$ cat config.mk
export PLATFORM = asap7
export DESIGN_NAME = ws2812_pattern_ctrl
export DESIGN_NICKNAME = d
export VERILOG_FILES = /design/src/rtl/ws2812_pattern_ctrl.sv
export SDC_FILE = /design/constraint.sdc
export NUM_CORES = 1
export LEC_CHECK = 0
export ABC_AREA = 1
export BUFFER_PORTS_ARGS = -buffer_cell BUFx2_ASAP7_75t_R
export CORE_MARGIN = 1.2
export CORE_UTILIZATION = 35
export CORNER = WC
export CTS_BUF_LIST = BUFx8_ASAP7_75t_R
export CTS_CLUSTER_SIZE = 24
export DETAILED_ROUTE_END_ITERATION = 7
export GPL_TIMING_DRIVEN = 0
export MAX_ROUTING_LAYER = M5
export SETUP_SLACK_MARGIN = 5.0
export SYNTH_ARGS = -nofsm -noshare
export SYNTH_HDL_FRONTEND = slang
export SYNTH_SLANG_ARGS = --single-unit
$ cat constraint.sdc
# times in ps, capacitances in fF
create_clock -name clk -period 430 [get_ports clk]
set_input_delay 0 -clock clk [delete_from_list [all_inputs] [get_ports clk]]
set_output_delay 0 -clock clk [all_outputs]
set_load 5 [all_outputs]
$ cat src/rtl/ws2812_pattern_ctrl.sv
// Frame sequencer for the ws2812 driver: debounces the mode button, paces frames
// with a free-running timer and streams NUM_PIXELS GRB words over valid/ready.
module ws2812_pattern_ctrl #(
    parameter int DEBOUNCE_CYCLES = 240000,
    parameter int FRAME_CYCLES    = 600000,
    parameter int NUM_PIXELS      = 8,
    parameter int NUM_MODES       = 4
) (
    input  logic        clk,
    input  logic        rst_n,
    input  logic        button,
    output logic        led,
    output logic [1:0]  mode,
    output logic        frame_start,
    output logic [23:0] pix_data,
    output logic        pix_valid,
    input  logic        pix_ready,
    input  logic        frame_done,
    output logic        frame_overrun
);

    localparam int DB_W  = $clog2(DEBOUNCE_CYCLES);
    localparam int FT_W  = $clog2(FRAME_CYCLES);
    localparam int IDX_W = $clog2(NUM_PIXELS);

    localparam logic [DB_W-1:0]  DB_LAST  = DB_W'(DEBOUNCE_CYCLES - 1);
    localparam logic [FT_W-1:0]  FT_LAST  = FT_W'(FRAME_CYCLES - 1);
    localparam logic [IDX_W-1:0] IDX_LAST = IDX_W'(NUM_PIXELS - 1);
    localparam logic [1:0]       NM_LAST  = 2'(NUM_MODES - 1);

    typedef enum logic [1:0] {
        S_IDLE,
        S_START,
        S_STREAM,
        S_WAIT_DONE
    } state_t;

    logic            btn_meta_q, btn_sync_q;
    logic [DB_W-1:0] db_cnt_q, db_cnt_d;
    logic            debounced_q, debounced_d;
    logic [1:0]      next_mode_q, next_mode_d;
    logic            press;

    logic [FT_W-1:0] ft_cnt_q, ft_cnt_d;
    logic            tick;

    state_t           state_q, state_d;
    logic             pending_q, pending_d;
    logic [1:0]       mode_q, mode_d;
    logic [IDX_W-1:0] index_q, index_d;
    logic [IDX_W-1:0] pos_q, pos_d;
    logic             phase_q, phase_d;
    logic [23:0]      pixel;

    // NOTE: sequential state uses non-blocking assignments so every register
    // samples pre-edge values regardless of process evaluation order.
    always_ff @(posedge clk or negedge rst_n) begin
        if (!rst_n) begin
            btn_meta_q  <= 1'b0;
            btn_sync_q  <= 1'b0;
            db_cnt_q    <= '0;
            debounced_q <= 1'b0;
            next_mode_q <= 2'd0;
            ft_cnt_q    <= '0;
            state_q     <= S_IDLE;
            pending_q   <= 1'b0;
            mode_q      <= 2'd0;
            index_q     <= '0;
            pos_q       <= '0;
            phase_q     <= 1'b0;
        end else begin
            btn_meta_q  <= button;
            btn_sync_q  <= btn_meta_q;
            db_cnt_q    <= db_cnt_d;
            debounced_q <= debounced_d;
            next_mode_q <= next_mode_d;
            ft_cnt_q    <= ft_cnt_d;
            state_q     <= state_d;
            pending_q   <= pending_d;
            mode_q      <= mode_d;
            index_q     <= index_d;
            pos_q       <= pos_d;
            phase_q     <= phase_d;
        end
    end

    // NOTE: every variable gets a default before any branch, so no path
    // through the block can leave it unassigned and infer a latch.
    always_comb begin
        db_cnt_d    = db_cnt_q;
        debounced_d = debounced_q;
        if (btn_sync_q == debounced_q) begin
            db_cnt_d = '0;
        end else if (db_cnt_q == DB_LAST) begin
            debounced_d = btn_sync_q;
            db_cnt_d    = '0;
        end else begin
            db_cnt_d = db_cnt_q + 1'b1;
        end
    end

    assign press       = debounced_d & ~debounced_q;
    assign next_mode_d = !press ? next_mode_q
                       : (next_mode_q == NM_LAST) ? 2'd0 : next_mode_q + 2'd1;

    assign tick     = (ft_cnt_q == FT_LAST);
    assign ft_cnt_d = tick ? '0 : ft_cnt_q + 1'b1;

    always_comb begin
        state_d       = state_q;
        pending_d     = pending_q;
        mode_d        = mode_q;
        index_d       = index_q;
        pos_d         = pos_q;
        phase_d       = phase_q;
        frame_overrun = 1'b0;

        // At most one tick is remembered while a frame is in flight.
        if (tick && (state_q != S_IDLE)) begin
            if (pending_q) frame_overrun = 1'b1;
            else           pending_d     = 1'b1;
        end

        case (state_q)
            S_IDLE: begin
                if (tick || pending_q) begin
                    state_d   = S_START;
                    pending_d = 1'b0;
                end
            end
            S_START: begin
                mode_d  = next_mode_q;
                index_d = '0;
                state_d = S_STREAM;
            end
            S_STREAM: begin
                if (pix_ready) begin
                    index_d = index_q + 1'b1;
                    if (index_q == IDX_LAST) state_d = S_WAIT_DONE;
                end
            end
            S_WAIT_DONE: begin
                if (frame_done) begin
                    state_d = S_IDLE;
                    pos_d   = (pos_q == IDX_LAST) ? '0 : pos_q + 1'b1;
                    phase_d = ~phase_q;
                end
            end
            default: state_d = S_IDLE;
        endcase
    end

    always_comb begin
        pixel = 24'h000000;
        case (mode_q)
            2'd1:    pixel = 24'h101010;
            2'd2:    pixel = (index_q == pos_q) ? 24'h00FF00 : 24'h000000;
            2'd3:    pixel = (index_q[0] ^ phase_q) ? 24'h0000FF : 24'hFF0000;
            default: pixel = 24'h000000;
        endcase
    end

    assign led         = debounced_q;
    assign mode        = mode_q;
    assign frame_start = (state_q == S_START);
    assign pix_valid   = (state_q == S_STREAM);
    assign pix_data    = pix_valid ? pixel : 24'h000000;

endmodule

$ cat asap7_excerpts/config.mk
# Excerpt of asap7/config.mk
# The design's config.mk overrides what is set with ?=.
export DONT_USE_CELLS          = *x1p*_ASAP7* *xp*_ASAP7*
export DONT_USE_CELLS          += SDF* ICG*
export MIN_ROUTING_LAYER       ?= M2
export MIN_CLK_ROUTING_LAYER   ?= M4
export MAX_ROUTING_LAYER       ?= M7
$ cat asap7_excerpts/tech.lef
# Excerpt of asap7/lef/asap7_tech_1x_201209.lef
LAYER M2
  TYPE ROUTING ;
  DIRECTION HORIZONTAL ;
  WIDTH 0.018 ;
  PITCH 0.045 0.036 ;
END M2
LAYER M3
  TYPE ROUTING ;
  DIRECTION VERTICAL ;
  PITCH 0.036 ;
  WIDTH 0.018 ;
END M3
LAYER M4
  TYPE ROUTING ;
  DIRECTION HORIZONTAL ;
  PITCH 0.048 ;
  WIDTH 0.024 ;
END M4
LAYER M5
  TYPE ROUTING ;
  DIRECTION VERTICAL ;
  PITCH 0.048 ;
  WIDTH 0.024 ;
END M5
LAYER M6
  TYPE ROUTING ;
  DIRECTION HORIZONTAL ;
  PITCH 0.064 ;
  WIDTH 0.032 ;
END M6
LAYER M7
  TYPE ROUTING ;
  DIRECTION VERTICAL ;
  PITCH 0.064 ;
  WIDTH 0.032 ;
  TYPE ROUTING ;
  DIRECTION VERTICAL ;
END M7
# Excerpt of asap7/lef/asap7sc7p5t_28_R_1x_220121a.lef
SITE asap7sc7p5t
  CLASS CORE ;
  SIZE 0.054 BY 0.270 ;
END asap7sc7p5t
$ cat asap7_excerpts/setRC.tcl
# Excerpt of asap7/setRC.tcl
# Resistance in kohm and capacitance in fF, per um of wire. Final timing uses extracted values instead.
set_layer_rc -layer M2 -resistance 4.62311E-02 -capacitance 1.84542E-01
set_layer_rc -layer M3 -resistance 3.63251E-02 -capacitance 1.53955E-01
set_layer_rc -layer M4 -resistance 2.03083E-02 -capacitance 1.89434E-01
set_layer_rc -layer M5 -resistance 1.93005E-02 -capacitance 1.71593E-01
set_layer_rc -layer M6 -resistance 1.18619E-02 -capacitance 1.76146E-01
set_layer_rc -layer M7 -resistance 1.25311E-02 -capacitance 1.47030E-01
set_wire_rc -signal -resistance 3.23151E-02 -capacitance 1.73323E-01
set_wire_rc -clock -resistance 5.13971E-02 -capacitance 1.44549E-01
$ cat asap7_excerpts/cells.lib
/* Parts of the Liberty data used for synthesis and timing (excerpt, values as in the source).
   Cells: for some kinds of gate, the type with the most total area after synthesis (run 1). It also
   covers part of the worst setup path after synthesis (run 1). Delay tables are given for some arcs
   of that path, cut to the rows and columns near its slews and loads. Further tables are examples,
   with their first few index points only. Units and nominal conditions, the same in each file, are
   given once. Other cells, attributes and tables are omitted. */
/* asap7/lib/NLDM/asap7sc7p5t_INVBUF_RVT_SS_nldm_220122.lib.gz */
library (asap7sc7p5t_INVBUF_RVT_SS_nldm_211120) {
  delay_model : table_lookup;
  capacitive_load_unit (1,ff);
  leakage_power_unit : "1pW";
  time_unit : "1ps";
  voltage_unit : "1V";
  input_threshold_pct_fall : 50;
  input_threshold_pct_rise : 50;
  nom_temperature : 100;
  nom_voltage : 0.63;
  output_threshold_pct_fall : 50;
  output_threshold_pct_rise : 50;
  slew_lower_threshold_pct_fall : 10;
  slew_lower_threshold_pct_rise : 10;
  slew_upper_threshold_pct_fall : 90;
  slew_upper_threshold_pct_rise : 90;
  operating_conditions (PVT_0P63V_100C) {
    process : 1;
    temperature : 100;
    voltage : 0.63;
  }
  lu_table_template (delay_template_7x7_x1) {
    variable_1 : input_net_transition;
    variable_2 : total_output_net_capacitance;
  }
  cell (BUFx2_ASAP7_75t_R) {
    area : 0.0729;
    pin (Y) {
      direction : output;
      function : "A";
      max_capacitance : 92.16;
      timing () {
        related_pin : "A";
        timing_sense : positive_unate;
        timing_type : combinational;
        cell_rise (delay_template_7x7_x1) {
          index_1 ("20, 40, 80, 160");
          index_2 ("2.88, 5.76, 11.52");
          values ( \
            "35.1704, 44.8399, 63.53", \
            "41.9959, 51.6744, 70.2806", \
            "52.3365, 62.1418, 80.8792", \
            "66.7068, 76.5867, 95.437" \
          );
        }
      }
    }
    pin (A) {
      direction : input;
      capacitance : 0.5065;
      rise_capacitance : 0.5065;
      fall_capacitance : 0.506375;
    }
  }
  cell (INVx4_ASAP7_75t_R) {
    area : 0.08748;
    pin (Y) {
      direction : output;
      function : "!A";
      max_capacitance : 184.32;
      timing () {
        related_pin : "A";
        timing_sense : negative_unate;
        timing_type : combinational;
        cell_fall (delay_template_7x7_x1) {
          index_1 ("80, 160");
          index_2 ("2.88, 5.76");
          values ( \
            "23.169, 31.2518", \
            "31.1597, 42.3885" \
          );
        }
      }
    }
    pin (A) {
      direction : input;
      capacitance : 2.17094;
      rise_capacitance : 2.17094;
      fall_capacitance : 2.16903;
    }
  }
}
/* asap7/lib/NLDM/asap7sc7p5t_SEQ_RVT_SS_nldm_220123.lib */
library (asap7sc7p5t_SEQ_RVT_SS_nldm_220123) {
  lu_table_template (delay_template_7x7) {
    variable_1 : input_net_transition;
    variable_2 : total_output_net_capacitance;
  }
  power_lut_template (passive_power_template_7x1) {
    variable_1 : input_transition_time;
  }
  cell (DFFASRHQNx1_ASAP7_75t_R) {
    area : 0.37908;
    leakage_power () {
      value : 4004.39;
    }
    pin (QN) {
      direction : output;
      function : "IQN";
      max_capacitance : 46.08;
      timing () {
        related_pin : "CLK";
        timing_sense : non_unate;
        timing_type : rising_edge;
        cell_rise (delay_template_7x7) {
          index_1 ("5, 10");
          index_2 ("5.76, 11.52");
          values ( \
            "119.339, 158.132", \
            "121.191, 159.987" \
          );
        }
      }
    }
    pin (CLK) {
      direction : input;
      capacitance : 0.433982;
      rise_capacitance : 0.433982;
      fall_capacitance : 0.433396;
      internal_power () {
        when : "(!D * !RESETN * !SETN * !QN)";
        rise_power (passive_power_template_7x1) {
          index_1 ("5, 10, 20");
          values ( \
            "0.212268, 0.210696, 0.208206" \
          );
        }
      }
    }
    pin (D) {
      direction : input;
      capacitance : 0.527811;
      rise_capacitance : 0.527811;
      fall_capacitance : 0.521693;
    }
    pin (RESETN) {
      direction : input;
      capacitance : 0.704025;
      rise_capacitance : 0.704025;
      fall_capacitance : 0.701066;
    }
    pin (SETN) {
      direction : input;
      capacitance : 1.02641;
      rise_capacitance : 1.02641;
      fall_capacitance : 1.0259;
    }
    ff (IQN,IQNN) {
      clear : "!SETN";
      clocked_on : "CLK";
      next_state : "!D";
      preset : "!RESETN";
    }
  }
}
/* asap7/lib/NLDM/asap7sc7p5t_SIMPLE_RVT_SS_nldm_211120.lib.gz */
library (asap7sc7p5t_SIMPLE_RVT_SS_nldm_211120) {
  lu_table_template (delay_template_7x7_x1) {
    variable_1 : input_net_transition;
    variable_2 : total_output_net_capacitance;
  }
  cell (AND3x1_ASAP7_75t_R) {
    area : 0.08748;
    pin (Y) {
      direction : output;
      function : "(A * B * C)";
      max_capacitance : 46.08;
      timing () {
        related_pin : "A";
        timing_sense : positive_unate;
        timing_type : combinational;
        cell_rise (delay_template_7x7_x1) {
          index_1 ("80, 160");
          index_2 ("0.72, 1.44, 2.88");
          values ( \
            "51.2541, 57.2655, 67.7861", \
            "64.2065, 70.3738, 81.1003" \
          );
        }
      }
    }
    pin (A) {
      direction : input;
      capacitance : 0.548668;
      rise_capacitance : 0.547046;
      fall_capacitance : 0.548668;
    }
    pin (B) {
      direction : input;
      capacitance : 0.511133;
      rise_capacitance : 0.511133;
      fall_capacitance : 0.501984;
    }
    pin (C) {
      direction : input;
      capacitance : 0.510343;
      rise_capacitance : 0.510343;
      fall_capacitance : 0.499426;
    }
  }
  cell (AND4x2_ASAP7_75t_R) {
    area : 0.11664;
    pin (Y) {
      direction : output;
      function : "(A * B * C * D)";
      max_capacitance : 92.16;
      timing () {
        related_pin : "A";
        timing_sense : positive_unate;
        timing_type : combinational;
        cell_rise (delay_template_7x7_x1) {
          index_1 ("20, 40");
          index_2 ("5.76, 11.52");
          values ( \
            "70.9281, 91.5529", \
            "76.6289, 97.2283" \
          );
        }
      }
    }
    pin (A) {
      direction : input;
      capacitance : 0.551918;
      rise_capacitance : 0.551509;
      fall_capacitance : 0.551918;
    }
    pin (B) {
      direction : input;
      capacitance : 0.510145;
      rise_capacitance : 0.510145;
      fall_capacitance : 0.500609;
    }
    pin (C) {
      direction : input;
      capacitance : 0.506516;
      rise_capacitance : 0.506516;
      fall_capacitance : 0.496073;
    }
    pin (D) {
      direction : input;
      capacitance : 0.524189;
      rise_capacitance : 0.524189;
      fall_capacitance : 0.512559;
    }
  }
  cell (NAND2x1_ASAP7_75t_R) {
    area : 0.08748;
    leakage_power () {
      value : 1019.9;
    }
    pin (Y) {
      direction : output;
      function : "(!A) + (!B)";
      max_capacitance : 46.08;
    }
    pin (A) {
      direction : input;
      capacitance : 0.924899;
      rise_capacitance : 0.924899;
      fall_capacitance : 0.89242;
    }
    pin (B) {
      direction : input;
      capacitance : 0.924444;
      rise_capacitance : 0.924352;
      fall_capacitance : 0.924444;
    }
  }
  cell (NOR2x1_ASAP7_75t_R) {
    area : 0.08748;
    leakage_power () {
      value : 1352.53;
    }
    pin (Y) {
      direction : output;
      function : "(!A * !B)";
      max_capacitance : 46.08;
    }
    pin (A) {
      direction : input;
      capacitance : 0.940205;
      rise_capacitance : 0.913092;
      fall_capacitance : 0.940205;
    }
    pin (B) {
      direction : input;
      capacitance : 0.955654;
      rise_capacitance : 0.955654;
      fall_capacitance : 0.953931;
    }
  }
  cell (NOR2x2_ASAP7_75t_R) {
    area : 0.1458;
    pin (Y) {
      direction : output;
      function : "(!A * !B)";
      max_capacitance : 92.16;
      timing () {
        related_pin : "B";
        timing_sense : negative_unate;
        timing_type : combinational;
        cell_rise (delay_template_7x7_x1) {
          index_1 ("20, 40");
          index_2 ("5.76, 11.52, 23.04");
          values ( \
            "30.8185, 49.2726, 85.8668", \
            "37.1449, 55.6709, 92.3044" \
          );
        }
      }
    }
    pin (A) {
      direction : input;
      capacitance : 1.81013;
      rise_capacitance : 1.75854;
      fall_capacitance : 1.81013;
    }
    pin (B) {
      direction : input;
      capacitance : 1.92722;
      rise_capacitance : 1.92722;
      fall_capacitance : 1.9247;
    }
  }
}
The excerpt's cells in the synthesized netlist (run 1)
{"cell_type": "DFFASRHQNx1", "n": 55, "area_um2": 20.849}
{"cell_type": "NOR2x1", "n": 42, "area_um2": 3.674}
{"cell_type": "NAND2x1", "n": 37, "area_um2": 3.237}
{"cell_type": "AND3x1", "n": 25, "area_um2": 2.187}
{"cell_type": "BUFx2", "n": 18, "area_um2": 1.312}
{"cell_type": "NOR2x2", "n": 6, "area_um2": 0.875}
{"cell_type": "INVx4", "n": 2, "area_um2": 0.175}
{"cell_type": "AND4x2", "n": 1, "area_um2": 0.117}
{"cell_type": "other types (23)", "n": 159, "area_um2": 15.848}
{"cell_type": "all cells", "n": 345, "area_um2": 48.274}

Cell delays on the worst setup path before layout (run 1)
Ideal clock, no wire load.
{"block": "synth_path_start", "path_kind": "reg2out", "launch_clock_arrival_ps": 0.0}
{"cell_type": "DFFASRHQNx1", "arc": "CLK -> QN", "edge_in_out": "rise -> rise", "in_slew_ps": 0.0, "load_cap_fF": 5.97, "cell_delay_ps": 118.9, "out_arrival_ps": 118.9}
{"cell_type": "INVx4", "arc": "A -> Y", "edge_in_out": "rise -> fall", "in_slew_ps": 103.7, "load_cap_fF": 2.98, "cell_delay_ps": 25.8, "out_arrival_ps": 144.7}
{"cell_type": "NOR2x2", "arc": "B -> Y", "edge_in_out": "fall -> rise", "in_slew_ps": 28.9, "load_cap_fF": 10.98, "cell_delay_ps": 50.4, "out_arrival_ps": 195.1}
{"cell_type": "AND3x1", "arc": "A -> Y", "edge_in_out": "rise -> rise", "in_slew_ps": 89.4, "load_cap_fF": 0.55, "cell_delay_ps": 51.4, "out_arrival_ps": 246.5}
{"cell_type": "AND4x2", "arc": "A -> Y", "edge_in_out": "rise -> rise", "in_slew_ps": 20.5, "load_cap_fF": 8.57, "cell_delay_ps": 81.1, "out_arrival_ps": 327.6}
{"cell_type": "BUFx2", "arc": "A -> Y", "edge_in_out": "rise -> rise", "in_slew_ps": 75.6, "load_cap_fF": 5.00, "cell_delay_ps": 58.4, "out_arrival_ps": 386.0}
{"block": "synth_path_end", "arrival_time_ps": 386.0, "required_time_ps": 430.0, "path_slack_ps": 44.0}

==> results of run 1 <==
## flip-flops by register name, indices dropped and copies added (netlist names)
register     count
pos_q            3
pending_q        1
ft_cnt_q        20
db_cnt_q        18
btn_meta_q       1
led              1
state_q          2
phase_q          1
next_mode_q      2
mode             2
btn_sync_q       1
index_q          3
## synthesized netlist by cell type, drive strengths merged
cell / count / area, um2
DFFASRHQN: 55 / 20.8
INV: 48 / 2.20
NOR2: 48 / 4.55
NAND2: 40 / 3.67
AND3: 29 / 2.80
BUF: 19 / 1.46
XOR2: 16 / 2.57
AND2: 15 / 1.31
AND4: 10 / 1.04
AOI21: 10 / 1.17
AO21: 9 / 0.802
XNOR2: 9 / 1.44
OAI21: 7 / 0.816
OR3: 7 / 0.612
NAND3: 6 / 0.962
OA21: 6 / 0.612
NOR3: 5 / 0.802
OR2: 2 / 0.175
AND5: 1 / 0.117
AOI211: 1 / 0.175
OR4: 1 / 0.102
TIEHI: 1 / 0.0437
## worst register-to-register path, delay by kind of cell (launching register included)
kind,cells,stage delay (ps)
compound gates,1,34
flops,1,126
buf+inv,1,21
simple gates,5,186
## layout make-up
class / count / area, um2 / share of cell area
inverter: 48 / 2.20 / 0.0378
tap: 84 / 2.45 / 0.0420
timing repair buffer: 49 / 3.97 / 0.0681
clock inverter: 3 / 0.335 / 0.00576
multi-input combinational: 222 / 23.7 / 0.407
tie: 55 / 2.41 / 0.0413
sequential: 55 / 20.8 / 0.358
clock buffer: 5 / 0.875 / 0.0150
buffer: 19 / 1.46 / 0.0250
## logic make-up (layout without fill, tap and decap cells)
| family | count (synthesis) | after routing | synth area share |
|---|---|---|---|
| flops | 55 | 55 | 0.432 |
| other cells | 1 | 55 | 0.000906 |
| compound gates | 33 | 33 | 0.0740 |
| buf+inv | 67 | 124 | 0.0758 |
| xor+xnor | 25 | 25 | 0.0831 |
| simple gates | 164 | 164 | 0.334 |
## what timing repair did
action | in CTS | in global routing
setup buffers | 5 | 0
gates resized for setup | 0 | 8
endpoints found under the hold margin | 32 | 0
endpoints found under the setup margin | 22 | 8
hold buffers | 9 | 0
## path summary, 6_finish.rpt
check                            start       endpoint  slack, ps
hold / removal                  button     btn_meta_q          4
hold reg to reg             btn_meta_q     btn_sync_q         69
max in group asynchronous        rst_n      pending_q        333
min in group asynchronous        rst_n    ft_cnt_q[0]         15
setup / recovery            state_q[0]  frame_overrun         22
setup reg to reg           db_cnt_q[0]   db_cnt_q[14]         35
## placed cells by master (no fill, tap or decap)
| cell type | count |
|---|---|
| BUFx6f | 1 |
| AND2x2 | 15 |
| AND5x1 | 1 |
| NAND2x1 | 37 |
| NOR3x1 | 5 |
| XNOR2x2 | 9 |
| AND3x4 | 2 |
| INVx5 | 1 |
| OR3x1 | 7 |
| DFFASRHQNx1 | 55 |
| NAND3x1 | 6 |
| NAND2x2 | 3 |
| AND3x1 | 25 |
| INVx8 | 1 |
| OA21x2 | 6 |
| INVx2 | 1 |
| BUFx8 | 5 |
| AOI211x1 | 1 |
| AO21x2 | 1 |
| BUFx16f | 1 |
| INVx4 | 3 |
| NOR2x1 | 42 |
| BUFx2 | 56 |
| AND3x2 | 2 |
| XOR2x2 | 16 |
| AO21x1 | 8 |
| AOI21x1 | 10 |
| OR2x2 | 2 |
| NOR2x2 | 6 |
| AND4x2 | 1 |
| AND4x1 | 9 |
| INVx1 | 45 |
| TIEHIx1 | 55 |
| BUFx3 | 10 |
| OAI21x1 | 7 |
| OR4x1 | 1 |
## power breakdown
part	internal (W)	leakage, nW	switching [W]
clock network	0.0000351	22.5	0.0000430
registers	0.0000926	111	0.00000994
logic	0.0000407	504	0.0000415
total	0.000168	638	0.0000945
## per-stage QoR
step	utilization	power (W)
after global routing	0.440	0.000275
after global placement	0.420	0.000179
after detailed placement	0.423	0.000181
after CTS	0.440	0.000266
final	0.440	0.000264
after floorplan	-	0.000169
## per-layer routing
layer  global-route usage  up-vias  share of wire
M7                      -        -              0
M6                      -        0              0
M2                  0.121     1719           0.44
M1                      -     1237              -
M5                 0.0147        0          0.019
M3                 0.0977      104           0.47
M4                 0.0136       10          0.076
==> flow_metrics.py, run 1 <==
metrics = {
    "timing": {
        "period_share": 0.950,
        "slew-limit-headroom": 0.450,
        "final_max_slew_viol_count": 0,
        "rsz0062_at_grt": "false",
        "holdWs_ps": 4.07,
        "setup_slack_ps": 21.7,
        "finalCriticalPeriod_ps": 408,
        "tns_ps": 0,
        "max_slew.worst_pin.slew_ps": 176,
        "skew_ps": 4.71,
        "setup_viol": 0,
        "hold_viol_final": 0,
        "fmax_ghz": 2.45,
    },
    "place": {
        "place.gp.congestion": 0.548,
        "pre_cts_slack_ps": 37.4,
        "placed_cell_area_um2": 55.9,
        "port_buffers": 34,
        "place_hpwl_um": 594,
        "placed_cells": 518,
    },
    "setup_path": {
        "critPathCaptureType": "primary output",
        "rr_worst_depth": 7,
        "slowest_stage": "DFFASRHQNx1",
        "crit_chain": "BUFx3 -> AND2x2 -> NOR2x1 -> AND5x1 -> BUFx2",
        "critical_path_depth": 5,
        "path_class": "flop to primary output",
        "worst_ep_arrival_time_ps": 408,
        "cp_max_fo": 5,
        "required_ps": 430,
        "slowest_delay_ps": 115,
        "path_delay_family": "simple AND/OR/NAND/NOR gates",
        "worst-path-buf-inv": 2,
        "start_kind": "flop",
    },
    "route": {
        "via_count": 3070,
        "initialDrtViolationCount": 89,
        "routed_via_density": 5.69,
        "drc": 0,
        "drtPass1Iterations": 3,
        "wl_per_cell_um": 1.46,
        "wl_um": 791,
        "dr_wl_m3_um": 370,
        "ant_nets": 0,
        "dr_wl_m4_um": 60,
        "wirelength_m2_um": 345,
    },
    "clock_tree": {
        "htreeDepth": 2,
        "path_clk_slew_ps": 31,
        "cts_buffer_depth": 2,
        "clockRootBuffer": "BUFx8",
        "cts_buffers": 5,
        "cts_tree": "done",
        "clock_latency_ps": 72,
        "cts.sinks": 55,
    },
    "final_layout": {
        "syn_to_final_growth_pct": 20.7,
        "fin_area_um2": 58.3,
        "fillCellCount": 685,
        "finalNetCount": 460,
        "drive_above_1_share": 0.311,
        "antenna_cells": 0,
        "fin_cells": 540,
    },
    "yosys": {
        "ys_ff_latch": 55,
        "syn_inst": 345,
        "synth_seq_area_share": 0.432,
        "netlist-cell-type-count": 31,
        "netlist_area_um2": 48.3,
        "ys_warn_count": 1,
        "synth.avg_cell_area_um2": 0.140,
    },
    "floorplan": {
        "die_area_um2": 200,
        "chipWidth_um": 14.1,
        "start_util": 0.365,
        "rows": 42,
        "core_um2": 132,
        "pin_count": 35,
        "die_h_um": 14.1,
    },
    "power": {
        "peakVddDrop_mv": 2.04,
        "power_density_nw_per_um2": 4520,
        "power.leakage_nw": 638,
    },
    "min_path": {
        "holdPathStages": 4,
        "hp-class": "input pin to flop",
    },
    "global_route": {
        "grt_max_degree": 31,
        "grt_pass1_wl_um": 1340,
        "track_usage": 0.0658,
        "grt_pass1_vias": 2916,
        "gr-total-overflow": 0,
    },
    "job": {
        "drv_cap": 0,
    },
    "status": {
        "status": "finished, final reports clean",
    },
}
Note: power is estimated with default switching activity, not from simulation.
==> run 2: changes to the inputs <==
--- a/config.mk
+++ b/config.mk
@@ -7,6 +7,7 @@
 export LEC_CHECK = 0
 export ABC_AREA = 1
 export BUFFER_PORTS_ARGS = -buffer_cell BUFx2_ASAP7_75t_R
+export CAP_MARGIN = 20
 export CORE_MARGIN = 1.2
 export CORE_UTILIZATION = 35
 export CORNER = WC
==> constraint.sdc (replaced) <==
# times in ps, capacitances in fF
create_clock -name clk -period 380 [get_ports clk]
set_input_delay 95 -clock clk [delete_from_list [all_inputs] [get_ports clk]]
set_output_delay 95 -clock clk [all_outputs]
set_load 5 [all_outputs]
==> run 2 against run 1 <==
  * The run now ends with negative setup slack unresolved
  * Largest cell class unchanged
  * Total power rose by 23%
  * Global-route usage rose by 0.42 points
  * Via count rose by 5.5%
  * Register-to-register slack got worse by 32 ps
==> flow_metrics.py, run 2 (same netlist as run 1, synthesis figures left out) <==
metrics = {
    "setup_path": {
        "worst_ep_arrival_time_ps": 401,
        "rrSetupSlack_ps": 3,
        "worst-path-buf-inv": 2,
        "slowest_delay_ps": 109,
        "path_delay_family": "simple AND/OR/NAND/NOR gates",
        "r2r-end": "index_q[2]",
        "cp_max_fo": 8,
        "path_class": "flop to primary output",
        "start_kind": "flop",
        "rr_worst_depth": 8,
        "crit_chain": "INVx4 -> NOR2x2 -> AND3x1 -> AND4x2 -> AO21x2 -> BUFx6f",
        "required_ps": 285,
        "slowest_stage": "DFFASRHQNx1",
        "critPathCaptureType": "primary output",
        "crit_end": "pix_data[12]",
        "critical_path_depth": 6,
        "cp-startpoint": "state_q[0]",
        "r2r-start": "state_q[0]",
    },
    "final_layout": {
        "largest_reg_flops": 20,
        "drive_above_1_share": 0.388,
        "fillCellCount": 662,
        "syn_to_final_growth_pct": 38.6,
        "reg.largest.list": "ft_cnt_q (20), db_cnt_q (18)",
        "fin_cells": 581,
        "multi_input_area_um2": 24.4,
        "final_cell_mix": "55 x DFFASRHQNx1, 55 x TIEHIx1, 44 x BUFx2, 42 x INVx1, 40 x NOR2x1",
        "antenna_cells": 0,
        "register_area_um2": 20.8,
        "regMostFlops": "ft_cnt_q",
        "fin_area_um2": 66.9,
        "finalNetCount": 501,
    },
    "power": {
        "power.leakage_nw": 999,
        "power_density_nw_per_um2": 4860,
        "peakVddDrop_mv": 2.30,
    },
    "place": {
        "port_buffers": 34,
        "pre_cts_slack_ps": -100,
        "placed_cell_area_um2": 57.3,
        "place.gp.congestion": 0.572,
        "placed_cells": 519,
        "place_hpwl_um": 604,
    },
    "status": {
        "violations": "negative setup slack",
        "status": "finished with violations",
    },
    "route": {
        "ant_nets": 0,
        "routed_via_density": 5.58,
        "via_count": 3240,
        "initialDrtViolationCount": 55,
        "drc": 0,
        "wl_per_cell_um": 1.46,
        "wl_um": 846,
        "drtPass1Iterations": 2,
    },
    "min_path": {
        "hp-class": "input pin to asynchronous set/reset pin",
    },
    "clock_tree": {
        "cts_tree": "done",
        "htreeDepth": 2,
        "cts_hold_buffers": 0,
        "clockRootBuffer": "BUFx8",
        "cts.sinks": 55,
        "path_clk_slew_ps": 29,
        "clock_latency_ps": 72,
        "cts_buffer_depth": 2,
        "cts_buffers": 5,
    },
    "floorplan": {
        "die_h_um": 14.1,
        "pin_count": 35,
        "chipWidth_um": 14.1,
        "start_util": 0.365,
        "core_um2": 132,
        "rows": 42,
        "die_area_um2": 200,
    },
    "global_route": {
        "gr-total-overflow": 0,
        "track_usage": 0.0699,
        "grt_pass1_wl_um": 1420,
        "grt_max_degree": 28,
        "grt_pass1_vias": 3082,
    },
    "timing": {
        "max_slew.worst_pin.slew_ps": 116,
        "setup_viol": 27,
        "holdWs_ps": 16.7,
        "rsz0062_at_grt": "true",
        "tns_ps": -2630,
        "finalCriticalPeriod_ps": 496,
        "slew-limit-headroom": 0.636,
        "skew_ps": 4.75,
        "setup_slack_ps": -116,
        "period_share": 1.30,
        "hold_viol_final": 0,
        "fmax_ghz": 2.02,
        "final_max_slew_viol_count": 0,
    },
    "job": {
        "drv_cap": 0,
    },
}
## run 2: worst register-to-register path, stage by stage (launching register included)
cell and delay (ps):
DFFASRHQNx1 116, BUFx3 44, BUFx6f 28, BUFx12f 26, BUFx6f 25, OAI21x1 25
NAND2x1 27, NOR2x1 25, OA21x2 38
## run 2: worst min-delay path by stage
stage,from,endpoint,slack (ps),cells past startpoint
floorplan,rst_n,btn_meta_q,67,0
global placement,btn_meta_q,btn_sync_q,69,1
detailed placement,btn_meta_q,btn_sync_q,69,1
CTS,rst_n,ft_cnt_q[12],16,1
global route,rst_n,ft_cnt_q[12],15,1
finish,rst_n,ft_cnt_q[12],17,1
## run 2: final cells by class
class | instances | share of cell area
multi-input cells | 222 | 0.364
flip-flops and latches | 55 | 0.312
repair buffers | 90 | 0.165
well taps | 84 | 0.0366
plain buffers | 19 | 0.0362
tie cells | 55 | 0.0360
inverters | 48 | 0.0340
clock buffers | 5 | 0.0131
clock inverters | 3 | 0.00283
## run 2: power breakdown
part | internal (W) | switching [W] | leakage (nW) | total, W
combinational | 0.0000702 | 0.0000569 | 869 | 0.000128
clock | 0.0000372 | 0.0000436 | 19.0 | 0.0000808
sequential | 0.000105 | 0.0000113 | 111 | 0.000116
total | 0.000212 | 0.000112 | 999 | 0.000325
## run 2: repair_timing
item / in CTS / in global routing
setup buffers: 26 / 29
gates resized for setup: 92 / 28
setup endpoints to repair: 40 / 42
pin swaps: 4 / 8
## run 2: metal layers
metal	up-vias	wire length, um	part of all wire	global-route usage
M2	1798	339	0.40	0.115
M5	0	18	0.021	0.0138
M6	0	0	0	-
M4	23	42	0.050	0.0132
M7	-	0	0	-
M1	1319	-	-	-
M3	100	445	0.53	0.118
## run 2: metrics by stage
stage | utilization | power (W)
floorplan | - | 0.000191
global placement | 0.429 | 0.000202
detailed placement | 0.433 | 0.000205
CTS | 0.483 | 0.000307
global route | 0.506 | 0.000338
finish | 0.506 | 0.000325
